### config.mk
export PLATFORM = asap7
export DESIGN_NAME = cache_set_controller
export DESIGN_NICKNAME = d
export VERILOG_FILES = /design/src/rtl/cache_set_controller.sv
export SDC_FILE = /design/constraint.sdc
export NUM_CORES = 1
export LEC_CHECK = 0
export BUFFER_PORTS_ARGS = -buffer_cell BUFx3_ASAP7_75t_R
export CAP_MARGIN = 20
export CORE_MARGIN = 2
export CORE_UTILIZATION = 40
export CORNER = WC
export CTS_CLUSTER_DIAMETER = 40
export DETAILED_ROUTE_END_ITERATION = 8
export PLACE_DENSITY = 0.64
export SLEW_MARGIN = 0
export SYNTH_ARGS = -nofsm -noshare
export SYNTH_HDL_FRONTEND = slang
export SYNTH_SLANG_ARGS = --single-unit
### constraint.sdc
# times in ps, capacitances in fF
create_clock -name clk -period 860 [get_ports clk]
set_input_delay 43 -clock clk [delete_from_list [all_inputs] [get_ports clk]]
set_output_delay 43 -clock clk [all_outputs]
set_load 5 [all_outputs]
### src/rtl/cache_set_controller.sv
// Per-set cache controller: tag lookup, victim choice, writeback/fill, way updates.
// Optional hit/miss counters are built when CACHE_SET_CTRL_STATS_EN is defined.
module cache_set_controller #(
  parameter int NUM_WAYS      = 4,
  parameter int DATA_WIDTH    = 32,
  parameter int ADDRESS_WIDTH = 32,
  parameter int BLOCK_SIZE    = 32,
  localparam int OFF_W = $clog2(BLOCK_SIZE),
  localparam int TAG_W = ADDRESS_WIDTH - OFF_W,
  localparam int AGE_W = $clog2(NUM_WAYS)
) (
  input  logic                          clk,
  input  logic                          reset,
  input  logic                          req_valid,
  output logic                          req_ready,
  input  logic                          req_we,
  input  logic [ADDRESS_WIDTH-1:0]      req_addr,
  input  logic [DATA_WIDTH-1:0]         req_wdata,
  output logic                          rsp_valid,
  input  logic                          rsp_ready,
  output logic                          rsp_hit,
  output logic [DATA_WIDTH-1:0]         rsp_rdata,
  input  logic [NUM_WAYS*TAG_W-1:0]     way_tag,
  input  logic [NUM_WAYS-1:0]           way_valid,
  input  logic [NUM_WAYS-1:0]           way_dirty,
  input  logic [NUM_WAYS-1:0]           way_expired,
  input  logic [NUM_WAYS*AGE_W-1:0]     way_age,
  input  logic [NUM_WAYS*DATA_WIDTH-1:0] way_dout,
  output logic [NUM_WAYS-1:0]           way_allocate,
  output logic [NUM_WAYS-1:0]           way_wen,
  output logic [ADDRESS_WIDTH-1:0]      way_addr,
  output logic [DATA_WIDTH-1:0]         way_din,
  output logic                          accessed,
  output logic [AGE_W-1:0]              accessed_age,
  output logic                          mem_req_valid,
  input  logic                          mem_req_ready,
  output logic                          mem_we,
  output logic [ADDRESS_WIDTH-1:0]      mem_addr,
  output logic [DATA_WIDTH-1:0]         mem_wdata,
  input  logic                          mem_rvalid,
  input  logic [DATA_WIDTH-1:0]         mem_rdata
`ifdef CACHE_SET_CTRL_STATS_EN
  ,
  output logic [31:0]                   hit_count,
  output logic [31:0]                   miss_count
`endif
);

  localparam int IDX_W = (NUM_WAYS > 1) ? $clog2(NUM_WAYS) : 1;

  typedef enum logic [2:0] {
    IDLE,
    LOOKUP,
    WRITEBACK,
    FILL,
    ALLOC,
    UPDATE,
    RESPOND
  } state_t;

  state_t                   state_q, state_d;
  logic                     we_q, we_d;
  logic [ADDRESS_WIDTH-1:0] addr_q, addr_d;
  logic [DATA_WIDTH-1:0]    wdata_q, wdata_d;
  logic [IDX_W-1:0]         victim_q, victim_d;
  logic                     hit_q, hit_d;
  logic [DATA_WIDTH-1:0]    rdata_q, rdata_d;
  logic [ADDRESS_WIDTH-1:0] wb_addr_q, wb_addr_d;
  logic [DATA_WIDTH-1:0]    wb_data_q, wb_data_d;
  logic                     fill_sent_q, fill_sent_d;
  logic [DATA_WIDTH-1:0]    fill_data_q, fill_data_d;

  logic             hit;
  logic [IDX_W-1:0] hit_idx;
  logic             inv_found;
  logic [IDX_W-1:0] inv_idx;
  logic             exp_found;
  logic [IDX_W-1:0] exp_idx;
  logic [IDX_W-1:0] vic_idx;
  logic [TAG_W-1:0] req_tag;

  assign req_tag = addr_q[ADDRESS_WIDTH-1:OFF_W];

  // Tag compare across valid ways; scanning downward leaves the lowest match.
  always_comb begin
    hit     = 1'b0;
    hit_idx = '0;
    for (int i = NUM_WAYS - 1; i >= 0; i--) begin
      if (way_valid[i] && (way_tag[i*TAG_W +: TAG_W] == req_tag)) begin
        hit     = 1'b1;
        hit_idx = IDX_W'(i);
      end
    end
  end

  // Victim: lowest invalid way, else lowest expired way, else the last way.
  always_comb begin
    inv_found = 1'b0;
    inv_idx   = '0;
    exp_found = 1'b0;
    exp_idx   = '0;
    for (int i = NUM_WAYS - 1; i >= 0; i--) begin
      if (!way_valid[i]) begin
        inv_found = 1'b1;
        inv_idx   = IDX_W'(i);
      end
      if (way_expired[i]) begin
        exp_found = 1'b1;
        exp_idx   = IDX_W'(i);
      end
    end
    if (inv_found) begin
      vic_idx = inv_idx;
    end else if (exp_found) begin
      vic_idx = exp_idx;
    end else begin
      vic_idx = IDX_W'(NUM_WAYS - 1);
    end
  end

  // Next-state and output decode for the request sequencer.
  always_comb begin
    state_d     = state_q;
    we_d        = we_q;
    addr_d      = addr_q;
    wdata_d     = wdata_q;
    victim_d    = victim_q;
    hit_d       = hit_q;
    rdata_d     = rdata_q;
    wb_addr_d   = wb_addr_q;
    wb_data_d   = wb_data_q;
    fill_sent_d = fill_sent_q;
    fill_data_d = fill_data_q;

    req_ready     = 1'b0;
    rsp_valid     = 1'b0;
    rsp_hit       = 1'b0;
    rsp_rdata     = '0;
    way_allocate  = '0;
    way_wen       = '0;
    way_addr      = '0;
    way_din       = '0;
    accessed      = 1'b0;
    accessed_age  = '0;
    mem_req_valid = 1'b0;
    mem_we        = 1'b0;
    mem_addr      = '0;
    mem_wdata     = '0;

    unique case (state_q)
      IDLE: begin
        req_ready = 1'b1;
        if (req_valid) begin
          we_d    = req_we;
          addr_d  = req_addr;
          wdata_d = req_wdata;
          state_d = LOOKUP;
        end
      end
      LOOKUP: begin
        if (hit) begin
          accessed     = 1'b1;
          accessed_age = way_age[int'(hit_idx)*AGE_W +: AGE_W];
          rsp_hit      = 1'b1;
          hit_d        = 1'b1;
          if (we_q) begin
            way_wen[hit_idx] = 1'b1;
            way_addr         = addr_q;
            way_din          = wdata_q;
            rdata_d          = '0;
          end else begin
            rsp_rdata = way_dout[int'(hit_idx)*DATA_WIDTH +: DATA_WIDTH];
            rdata_d   = way_dout[int'(hit_idx)*DATA_WIDTH +: DATA_WIDTH];
          end
          state_d = RESPOND;
        end else begin
          hit_d       = 1'b0;
          victim_d    = vic_idx;
          wb_addr_d   = {way_tag[int'(vic_idx)*TAG_W +: TAG_W], {OFF_W{1'b0}}};
          wb_data_d   = way_dout[int'(vic_idx)*DATA_WIDTH +: DATA_WIDTH];
          fill_sent_d = 1'b0;
          if (way_valid[vic_idx] && way_dirty[vic_idx]) begin
            state_d = WRITEBACK;
          end else begin
            state_d = FILL;
          end
        end
      end
      WRITEBACK: begin
        mem_req_valid = 1'b1;
        mem_we        = 1'b1;
        mem_addr      = wb_addr_q;
        mem_wdata     = wb_data_q;
        if (mem_req_ready) begin
          state_d = FILL;
        end
      end
      FILL: begin
        if (!fill_sent_q) begin
          mem_req_valid = 1'b1;
          mem_addr      = {req_tag, {OFF_W{1'b0}}};
          if (mem_req_ready) begin
            fill_sent_d = 1'b1;
          end
        end else if (mem_rvalid) begin
          fill_data_d = mem_rdata;
          state_d     = ALLOC;
        end
      end
      ALLOC: begin
        way_allocate[victim_q] = 1'b1;
        way_addr               = addr_q;
        accessed               = 1'b1;
        accessed_age           = way_age[int'(victim_q)*AGE_W +: AGE_W];
        state_d                = UPDATE;
      end
      UPDATE: begin
        way_wen[victim_q] = 1'b1;
        way_addr          = addr_q;
        way_din           = we_q ? wdata_q : fill_data_q;
        rsp_rdata         = fill_data_q;
        rdata_d           = fill_data_q;
        hit_d             = 1'b0;
        state_d           = RESPOND;
      end
      RESPOND: begin
        rsp_valid = 1'b1;
        rsp_hit   = hit_q;
        rsp_rdata = rdata_q;
        if (rsp_ready) begin
          state_d = IDLE;
        end
      end
      default: begin
        state_d = IDLE;
      end
    endcase
  end

  // State and request context registers.
  always_ff @(posedge clk) begin
    if (reset) begin
      state_q     <= IDLE;
      we_q        <= 1'b0;
      addr_q      <= '0;
      wdata_q     <= '0;
      victim_q    <= '0;
      hit_q       <= 1'b0;
      rdata_q     <= '0;
      wb_addr_q   <= '0;
      wb_data_q   <= '0;
      fill_sent_q <= 1'b0;
      fill_data_q <= '0;
    end else begin
      state_q     <= state_d;
      we_q        <= we_d;
      addr_q      <= addr_d;
      wdata_q     <= wdata_d;
      victim_q    <= victim_d;
      hit_q       <= hit_d;
      rdata_q     <= rdata_d;
      wb_addr_q   <= wb_addr_d;
      wb_data_q   <= wb_data_d;
      fill_sent_q <= fill_sent_d;
      fill_data_q <= fill_data_d;
    end
  end

`ifdef CACHE_SET_CTRL_STATS_EN
  logic [31:0] hit_count_q, hit_count_d;
  logic [31:0] miss_count_q, miss_count_d;

  // Saturating counters bumped once per lookup outcome.
  always_comb begin
    hit_count_d  = hit_count_q;
    miss_count_d = miss_count_q;
    if (state_q == LOOKUP) begin
      if (hit) begin
        if (hit_count_q != '1) hit_count_d = hit_count_q + 32'd1;
      end else begin
        if (miss_count_q != '1) miss_count_d = miss_count_q + 32'd1;
      end
    end
  end

  // Counter registers.
  always_ff @(posedge clk) begin
    if (reset) begin
      hit_count_q  <= '0;
      miss_count_q <= '0;
    end else begin
      hit_count_q  <= hit_count_d;
      miss_count_q <= miss_count_d;
    end
  end

  assign hit_count  = hit_count_q;
  assign miss_count = miss_count_q;
`endif

endmodule

# Word-level counts from Yosys, hierarchy flattened
# Index checks and enable logic that the tools add are counted.
# word_totals
in_bits	359
regBits	195
output_inout_bits	176
word_cells	133
# classes
order_cmp	5
n_bitwise	1
muxes	76
n_reduce_logical	17
n_mul	1
eq_ne	17
n_shift	5
# ops
cell	count
32-bit 2-to-1 mux	10
32-bit case mux with 2 select lines	4
128-bit by 8-bit indexed part select with 32-bit output	2
27-bit == test	4
108-bit by 8-bit indexed part select with 27-bit output	1
32-bit case mux with 3 select lines	1
2-bit 2-to-1 mux	15
1-bit 2-to-1 mux	25
3-bit case mux with 7 select lines	1
3-bit 2-to-1 mux	6
8-bit by 4-bit indexed part select with 2-bit output	2
2-bit inequality test (second input constant)	7
4-bit 2-to-1 mux	3
1-bit case mux with 2 select lines	5
3-bit == test (second input constant)	3
2-bit by 3-bit less-than comparator with 1-bit output (second input constant)	3
4-bit case mux with 2 select lines	1
2-bit AND reduction	4
1-bit logical AND	7
2-bit by 5-bit multiplier with 7-bit output (second input constant)	1
3-bit by 2-bit == test with 1-bit output (second input constant)	2
5-bit AND reduction	1
1-bit binary-select mux with 2-bit select	2
1-bit demux with 2-bit select	2
other kinds (8)	10

# Logic depth before layout (Yosys ltp)
# Gate-level depths: netlist (run 1).
# logic_depth
word_depth	13
mapped_depth	12
depth_no_buf	8

# Worst setup path before layout (run 1)
# No wires, ideal clock.
# synth_path
kind	register to output
start	register addr_q[21]
end	output port way_addr[10]
t_arrival_ps	597.4
required_time_ps	817.0
stages_incl_launch_ff	13
path_slack_ps	219.6
n_path_buf	4
path_cell_list	DFFHQNx1 BUFx4f XOR2x2 AND5x1 AND3x1 AO33x2 BUFx6f OR3x1 NAND2x1 OA22x2 BUFx2 BUFx3 NOR2x1
# synth_via
elab_chain_cells	8
word_cells_on_any_way	14
cone_classes	eq/ne (4); mux (6); reduce/logical (4)
# synth_rtl
element	line_no	source
from (decl)	63	logic [ADDRESS_WIDTH-1:0] addr_q, addr_d;
from (signal assigned)	257	addr_q <= addr_d;
27-bit == test	89	if (way_valid[i] && (way_tag[i*TAG_W +: TAG_W] == req_tag)) begin
1-bit logical AND	89	
1-bit 2-to-1 mux (3 in a row)	89	
1-bit 2-to-1 mux (*)	89	
32-bit 2-to-1 mux (*)	161	if (hit) begin
32-bit case mux with 2 select lines (*)	150	unique case (state_q)
to (decl)	31	output logic [ADDRESS_WIDTH-1:0] way_addr,
# Mark *: on every way between the ends. The rest lies on a longest branch, timed or not.

# Worst setup path in the final report (run 1)
# layout_path
start	register addr_q[6]
end	output port rsp_rdata[13]
# layout_via
elab_chain_cells	10
word_cells_on_any_way	20
cone_classes	eq/ne (4); shift (1); mux (11); reduce/logical (4)
# layout_rtl
element	line_no	source
27-bit == test	89	
1-bit logical AND	89	
2-bit 2-to-1 mux (4 in a row)	89	
128-bit by 8-bit indexed part select with 32-bit output	172	rsp_rdata = way_dout[int'(hit_idx)*DATA_WIDTH +: DATA_WIDTH];
32-bit 2-to-1 mux	166	if (we_q) begin
32-bit 2-to-1 mux (*)	161	
32-bit case mux with 3 select lines (*)	150	
to (decl)	22	output logic [DATA_WIDTH-1:0] rsp_rdata,
# Marks and branches as above.

==> impl_metrics.ini, run 1 <==
[worst_setup_path]
cp_num_buf_inv = 2
cp.depth = 10
crit_arrival_ps = 802
slowest_stage = DFFHQNx1
rr_worst_depth = 10
cpPeakStageDelay_ps = 105
r2r_slack_ps = 45
worstSetupEndpointType = output port
cp_top_family = simple AND/OR/NAND/NOR gates
start_kind = register
worstPathCellList = XNOR2x2 -> OR5x1 -> OR3x1 -> OR4x1 -> AND5x1 -> BUFx12 -> AOI22x1 -> NAND2x1 -> AO21x1 -> BUFx3
crit_type = register to output port
cp_max_fo = 35
crit_required_ps = 817

[sta]
slew_violations = 0
period_share_pct = 98.3
finalHoldViolCount = 0
rsz0062_at_grt = yes
min_period_ps = 845
holdWs_ps = 5.80
slew-limit-headroom_pct = 6.45
tns_ps = 0
clock_skew_ps = 12.6
worst_pin_slew_ps = 299
max_freq_mhz = 1180
worst_slack_ps = 15.0
finalSetupViolCount = 0

[cells_and_area]
synthToLayoutAreaGrowth_pct = 26.2
ff_latch_area_sq_um = 57.2
fillers = 3135
antennaDiodeCount = 0
drive_gt1_share_pct = 52.5
multi_input_area_sq_um = 160
final_nets = 3063
utilization_pct = 51.2

[synth]
syn_inst = 2124
yosysTopAreaCell = DFFHQNx1
ys_warn_count = 1
yosysMostFrequentCell = NAND2x1
syn_area_sq_um = 247
async_flop_share_pct = 0
yosys.area.top_type_share_pct = 23.1
synth_common_cells = NAND2x1, BUFx2, AO21x1, OA211x2, DFFHQNx1
avgSynthCellArea_sq_um = 0.116
synthTopCellsByArea = DFFHQNx1, NAND2x1, OA211x2
ys_seq_area_share_pct = 23.1
synth_cell_types = 36
synth_seq_cells = 195
ys.flop_type = DFFHQNx1

[clock_tree]
cts_tree = done
cts_buffers = 17
clockRootBuffer = BUFx8
clkLatencyLatePin_ps = 125
clockBufferDepth = 2
clk_pin_slew_ps = 28
htree_levels = 4
cts.sinks = 195

[detailed_routing]
drt-pass1-iter-count = 4
ant_nets = 0
route.m3.wl_mm = 3.90
via_count = 23800
route.detailed.drc = 0
dr.first_iter.drc_count = 551
post_drt_wl_per_cell_um = 3.36
highest_layer = M6
vias_per_cell = 8.20
dr_wl_m4_mm = 1.41
routed_wl_mm = 9.74
m2_length_mm = 3.51

[floorplanning]
num_io_pins = 535
start_util_pct = 40.6
rows = 91
die_x_um = 28.8
die_area_sq_um = 831
die_y_um = 28.8
core_sq_um = 608

[run_status]
outcome = finished clean

[pwr]
p_sw_share_pct = 38.9
p_leak_nw = 4200
combPwrFrac_pct = 46.6
switchingPower_mw = 0.454
pwr-share-seq_pct = 32.6
internal_power_mw = 0.708
pwr-share-clk_pct = 20.9
peakVddDrop_mv = 1.61
power.density_mw_per_mm2 = 3750
total_power_mw = 1.17

[grt]
grt_usage_pct = 13.4
grt_pass1_wl_mm = 13.5
grt_max_degree = 102
grt_pass1_vias = 20700
grt-ovfl-total = 0

[hold_path]
hp-class = input port to register
whs_path_depth = 5

[run]
drv_cap = 0

[placed_design]
place.gp.congestion = 0.624
hpwl_mm = 7.14
pre_cts_ws_ps = 77.3
io_buffers = 528
cell usage in the layout (no fill, tap or decap), types with 53 or more instances in the layout:
cell	n
AO21x1	220
XOR2x2	53
AOI21x1	60
DFFHQNx1	171
AND2x2	95
NOR2x1	79
BUFx3	539
NAND2x1	297
INVx1	86
OA21x2	54
BUFx2	328
OR3x1	125
OA211x2	202
OAI22x1	99
repair_timing:
item                       CTS  global route
hold buffers               266             1
pin swaps                    0            11
gates resized for setup     28            22
setup endpoints to repair   88            87
setup buffers                6            47
hold endpoints to repair   143             1
worst min-delay path, stage by stage:
cell     delay (ps)
BUFx3            24
NAND2x1          16
AO21x1           26
AO21x1           27
AOI21x1          13
path summary, 6_finish.rpt:
check / to / startpoint
worst min register to register: wb_addr_q[13] / wb_addr_q[13]
worst max-delay path: rsp_rdata[13] / addr_q[6]
worst min-delay path: wb_data_q[10] / way_dout[106]
worst max register to register: rdata_q[5] / addr_q[26]
cell families after synthesis:
kind of cell,share of synthesized area [%]
buffers and inverters,12.1
other,0.0177
xor gates and xnor gates,4.42
DFF,23.1
and+or+nand+nor,25.9
AOI/OAI and AO/OA,34.5
cell type report:
cell class                 count  area share, %
inverter                      87           1.24
clock inverter                15           1.54
timing repair buffer         893           24.0
sequential                   195           18.4
tie                            5         0.0703
tap                          182           1.70
clock buffer                  17           1.70
multi-input combinational   1505           51.4
flip-flops by register name (all words and copies together) (netlist names):
signal,count
victim_q,2
fill_sent_q,1
wb_data_q,32
wb_addr_q,27
wdata_q,32
addr_q,32
we_q,1
hit_q,1
fill_data_q,32
rdata_q,32
state_q,3
power groups by stage:
stage | Sequential [mW] | Combinational [mW] | Clock (mW)
after floorplan | 0.353 | 0.467 | 0
after global placement | 0.389 | 0.492 | 0
after detailed placement | 0.390 | 0.495 | 0
after CTS | 0.383 | 0.519 | 0.245
after global routing | 0.382 | 0.563 | 0.252
final | 0.380 | 0.543 | 0.243
through the flow:
stage               cells  cell area [sq um]
finish               2899                311
global route         2899                311
CTS                  2851                307
detailed placement   2547                277
global placement     2547                277
floorplan            2128                247
layer usage:
layer / global-route usage [%] / vias to the layer above
M6: 0 / 0
M1: - / 8497
M5: 7.65 / 6
M4: 6.36 / 479
M7: 0 / -
M3: 22.4 / 2194
M2: 30.2 / 12600
No activity file was read; power rests on OpenSTA's default activity.
==> run 2: changes to the inputs <==
Clock period 860 ps to 1040 ps, I/O delays scaled along.
==> run 2 against run 1 <==
Net effect:
- sequential power down 16%
- critical path depth grew 1
- utilization fell by 1.7 points
- the flow now finishes with violations (max-slew violations)
- sequential share of layout area grew 0.53 points
- final cell count shrank 4.4%
- flip-flop and latch count stayed put
- critical path type unchanged
==> impl_metrics.ini, run 2 (same netlist as run 1, synthesis figures left out) <==
[clock_tree]
htree_levels = 4
clkLatencyLatePin_ps = 132
clockBufferDepth = 2
clk_pin_slew_ps = 26
cts_tree = done
cts.sinks = 195
clockRootBuffer = BUFx8
cts_setup_buffers = 0
cts_buffers = 17

[cells_and_area]
synthToLayoutAreaGrowth_pct = 21.9
final_common_cell = BUFx3
antennaDiodeCount = 0
final_cell_mix = BUFx3, NAND2x1, AO21x1, BUFx2, OA211x2
final_nets = 2935
finalNonFillerCells = 2771
drive_gt1_share_pct = 49.3

[detailed_routing]
dr.first_iter.drc_count = 508
via_count = 22900
vias_per_cell = 8.27
route.detailed.drc = 0
ant_nets = 0
routed_wl_mm = 9.52
post_drt_wl_per_cell_um = 3.43
drt-pass1-iter-count = 4

[grt]
grt-ovfl-total = 0
grt_max_degree = 89
grt_pass1_vias = 20200
grt_pass1_wl_mm = 13.2
grt_usage_pct = 13.1

[placed_design]
dp_cells = 2539
io_buffers = 528
hpwl_mm = 7.18
place.gp.congestion = 0.618

[worst_setup_path]
crit_type = register to output port
worstSetupEndpointType = output port
crit_arrival_ps = 969
crit_required_ps = 988
slowest_stage = DFFHQNx1
cp_num_buf_inv = 3
start_kind = register
cp_top_family = simple AND/OR/NAND/NOR gates
cp_max_fo = 31
cpPeakStageDelay_ps = 158
worstPathCellList = XNOR2x2 -> OR4x1 -> OR4x1 -> NOR3x1 -> BUFx2 -> NAND2x1 -> BUFx2 -> OA211x2 -> NAND2x1 -> AO21x1 -> BUFx3

[sta]
min_period_ps = 1021
rsz0062_at_grt = no
max_freq_mhz = 980
worst_pin_slew_ps = 384
finalHoldViolCount = 0
tns_ps = 0
finalSetupViolCount = 0
slew-limit-headroom_pct = -20.1
period_share_pct = 98.1
slew_violations = 45
clock_skew_ps = 23.3

[floorplanning]
die_area_sq_um = 831
die_y_um = 28.8
rows = 91
core_sq_um = 608
start_util_pct = 40.6
num_io_pins = 535
die_x_um = 28.8

[pwr]
p_leak_nw = 3970
total_power_mw = 0.941
peakVddDrop_mv = 1.64
power.density_mw_per_mm2 = 3130

[hold_path]
hp-class = input port to register

[run_status]
failed_checks = max-slew violations
outcome = complete, but fails checks

[run]
drv_cap = 0
[run 2: cell types whose count changed in the layout (fill, tap and decap cells not counted), sizes merged]
cell,before,now
BUF,910,782
CKINVDC,11,13
INV,91,89
[run 2: worst min-delay path: stages]
cell and delay, ps:
BUFx3 23, AOI22x1 18, OA21x2 34, AOI221x1 18
[run 2: per-layer routing]
layer | GRT usage [%] | vias up | routed length [um]
M7 | 0 | - | 0
M6 | 0 | 0 | 4
M5 | 7.01 | 4 | 860
M4 | 6.35 | 432 | 1350
M3 | 22.4 | 2053 | 3840
M2 | 29.3 | 12200 | 3460
M1 | - | 8241 | -
[run 2: where the power goes]
group          switching (mW)  total (mW)  internal [mW]
logic                   0.207       0.421          0.210
registers              0.0619       0.320          0.257
clock network          0.0989       0.200          0.101
total                   0.368       0.941          0.569
[run 2: metrics by stage]
stage          instance area [sq um]  hold slack (ps)  util, %  worst slack (ps)
6_report                         301             4.04     49.5              19.5
5_1_grt                          301            0.445     49.5              3.28
4_1_cts                          301            0.348     49.5              26.7
3_5_place_dp                     276             90.3     45.4               179
3_3_place_gp                     276             89.6     45.4               182
2_1_floorplan                    247             74.1        -               391
[run 2: worst paths after layout]
| path | from | to | slack (ps) | cells after the start |
|---|---|---|---|---|
| worst max-delay path | addr_q[7] | rsp_rdata[18] | 19 | 11 |
| worst min-delay path | way_dout[73] | rdata_q[9] | 4 | 4 |
| worst max register to register | addr_q[7] | rdata_q[30] | 188 | 10 |
| worst min register to register | wb_addr_q[13] | wb_addr_q[13] | 92 | 1 |
[run 2: cell type report]
class / instances / area (sq um)
multi-input combinational: 1505 / 160
fill: 3125 / 307
tap: 182 / 5.31
clock inverter: 15 / 5.19
tie: 5 / 0.219
inverter: 87 / 3.85
sequential: 195 / 56.9
clock buffer: 17 / 5.31
timing repair buffer: 765 / 64.1
[run 2: what timing repair did]
item | in CTS | in global routing
hold buffers | 199 | 1
endpoints found under the hold margin | 101 | 1
gates resized for setup | 0 | 1
setup endpoints to repair | 0 | 1
==> run 3: changes to the inputs <==
--- a/config.mk
+++ b/config.mk
@@ -6,4 +6,5 @@
 export NUM_CORES = 1
 export LEC_CHECK = 0
+export ABC_AREA = 1
 export BUFFER_PORTS_ARGS = -buffer_cell BUFx3_ASAP7_75t_R
 export CAP_MARGIN = 20
@@ -13,5 +14,5 @@
 export CTS_CLUSTER_DIAMETER = 40
 export DETAILED_ROUTE_END_ITERATION = 8
-export PLACE_DENSITY = 0.64
+export PLACE_DENSITY = 0.63
 export SLEW_MARGIN = 0
 export SYNTH_ARGS = -nofsm -noshare
==> constraint.sdc (replaced) <==
# times in ps, capacitances in fF
create_clock -name clk -period 1040 [get_ports clk]
set_input_delay 208 -clock clk [delete_from_list [all_inputs] [get_ports clk]]
set_output_delay 208 -clock clk [all_outputs]
set_load 1 [all_outputs]
==> run 3 against run 2 <==
Net effect:
- the run now ends clean
- sequential power increased by 1%
- largest cell class unchanged
- flip-flop and latch count unchanged
- largest power group unchanged
- via count increased by 10%
- routed wire length increased by 9.1%
- clock power decreased by 3%
- power increased by 17%
- global-route usage decreased by 0.60 points
- non-clock buffer count decreased by 110
==> impl_metrics.ini, run 3 <==
[run_status]
outcome = finished clean

[clock_tree]
htree_levels = 4
cts_tree = done
cts_buffers = 17
clkLatencyLatePin_ps = 126
cts_hold_buf = 0
clockBufferDepth = 2
cts.sinks = 195
clk_pin_slew_ps = 25
clockRootBuffer = BUFx8

[pwr]
power.density_mw_per_mm2 = 3250
total_power_mw = 1.10
peakVddDrop_mv = 1.65
p_leak_nw = 4590

[synth]
syn_area_sq_um = 288
avgSynthCellArea_sq_um = 0.108
ys_warn_count = 1
syn_inst = 2656
yosys.area.top_type_share_pct = 19.8
synth_cell_types = 31
async_flop_share_pct = 0
ys.flop_type = DFFHQNx1
synth_common_cells = NAND2x1, BUFx2, INVx1, NOR2x1, AO21x1
synth_seq_cells = 195
yosysTopAreaCell = DFFHQNx1
ys_seq_area_share_pct = 19.8
synthTopCellsByArea = DFFHQNx1, NAND2x1, BUFx2
yosysMostFrequentCell = NAND2x1

[cells_and_area]
final_cell_mix = BUFx3, NAND2x1, NOR2x1, INVx1, AO21x1
synthToLayoutAreaGrowth_pct = 17.4
drive_gt1_share_pct = 40.0
final_nets = 3339
antennaDiodeCount = 0
fillers = 3822
final_common_cell = BUFx3

[placed_design]
place.gp.congestion = 0.672
hpwl_mm = 8.29
pre_cts_ws_ps = 36.2
io_buffers = 528

[floorplanning]
start_util_pct = 40.7
rows = 98
die_area_sq_um = 949
die_y_um = 30.8
num_io_pins = 535
die_x_um = 30.8
core_sq_um = 707

[worst_setup_path]
cp-startpoint = addr_q[24]
cpPeakStageDelay_ps = 99
crit_type = register to output port
critPathMostFrequentCell = NAND2x1
worstPathCellList = BUFx2 -> XOR2x2 -> AND2x2 -> NAND2x1 -> NOR3x1 -> NAND2x1 -> NAND2x1 -> BUFx10 -> BUFx6f -> NOR3x1 -> NOR2x1 -> OAI21x1 -> NAND2x1 -> OAI21x1 -> BUFx3
crit_required_ps = 832
crit_arrival_ps = 810
rr_worst_depth = 15
r2r_slack_ps = 281
r2r_end = rdata_q[16]
cp_max_fo = 14
start_kind = register
worstSetupEndpointType = output port
r2r-start = addr_q[31]
slowest_stage = DFFHQNx1
crit_end = rsp_rdata[9]

[sta]
slew-limit-headroom_pct = 6.26
clock_skew_ps = 14.2
max_freq_mhz = 982
worst_slack_ps = 22.1
rsz0062_at_grt = yes
slew_violations = 0
finalHoldViolCount = 0
period_share_pct = 97.9
worst_pin_slew_ps = 300
finalSetupViolCount = 0
min_period_ps = 1018
tns_ps = 0
holdWs_ps = 98.2

[detailed_routing]
via_count = 25300
dr.first_iter.drc_count = 524
post_drt_wl_per_cell_um = 3.21
ant_nets = 0
drt-pass1-iter-count = 4
routed_wl_mm = 10.4
vias_per_cell = 7.81
route.detailed.drc = 0

[run]
drv_cap = 0

[grt]
grt_usage_pct = 12.5
grt_pass1_vias = 22600
grt_max_degree = 85
grt-ovfl-total = 0
grt_pass1_wl_mm = 14.5

[hold_path]
hp-class = register to register
[run 3: cell types whose count changed after synthesis, moves of 80 or more]
cell,change
AO32x1,+80
NOR2x1,+188
OA21x2,+114
OAI22x1,-92
OAI21x1,+133
INVx1,+181
NOR3x1,+103
OA211x2,-99
OR3x1,-89
[run 3: critical path, delay by kind of cell, from the launching register on]
kind / cells / cell delay (ps)
AND/OR/NAND/NOR: 8 / 234
buffers and inverters: 4 / 212
flip-flops: 1 / 99
AO/OA/AOI/OAI: 2 / 61
XOR/XNOR: 1 / 61
[run 3: worst min-delay path by stage]
stage,start,cells past startpoint,to
after floorplan,rdata_q[0],2,rdata_q[0]
after global placement,rdata_q[23],2,rdata_q[23]
after detailed placement,rdata_q[23],2,rdata_q[23]
after CTS,rdata_q[22],2,rdata_q[22]
after global routing,rdata_q[1],2,rdata_q[1]
final,rdata_q[22],2,rdata_q[22]
[run 3: metal layers]
layer | GRT usage, % | wire length (um) | vias up
M7 | 0 | 0 | -
M6 | 0 | 3 | 0
M5 | 5.73 | 731 | 2
M4 | 6.97 | 1620 | 411
M3 | 21.0 | 4200 | 2041
M2 | 28.4 | 3830 | 13500
M1 | - | - | 9320
[run 3: cell type report]
type                    count  area [sq um]  share of cell area, %
tie cells                   5         0.219                 0.0648
flip-flops and latches    195          57.2                   16.9
clock inverters            15          4.88                   1.45
multi-input cells        1837           193                   57.1
repair buffers            655          58.0                   17.2
well taps                 246          7.17                   2.12
inverters                 269          12.0                   3.56
clock buffers              17          5.31                   1.57
[run 3: cells by family (layout without fill, tap and decap cells)]
logic type                Yosys count  after routing  synth area share (%)
AOI/OAI and AO/OA                 782            782                  29.1
xor gates and xnor gates           76             76                  4.24
buffers and inverters             623            956                  13.2
DFF                               195            195                  19.8
other                               1              5                0.0152
and+or+nand+nor                   979            979                  33.7
[run 3: stage by stage]
step,instances,util (%),instance area (sq um)
finish,3239,47.7,338
floorplan,2660,-,288
CTS,3195,47.1,333
detailed placement,3157,45.6,322
global route,3239,47.7,338
global placement,3157,45.6,322
[run 3: repair_timing]
action,in CTS,in global routing
endpoints found under the setup margin,77,62
setup buffers,6,44
gates cloned,0,0
resized for setup,24,18
pin swaps,2,3
[run 3: report_power, final]
group          switching [mW]  total [mW]  internal, mW
logic                   0.315       0.577         0.259
registers              0.0483       0.324         0.275
clock network          0.0951       0.195        0.0997
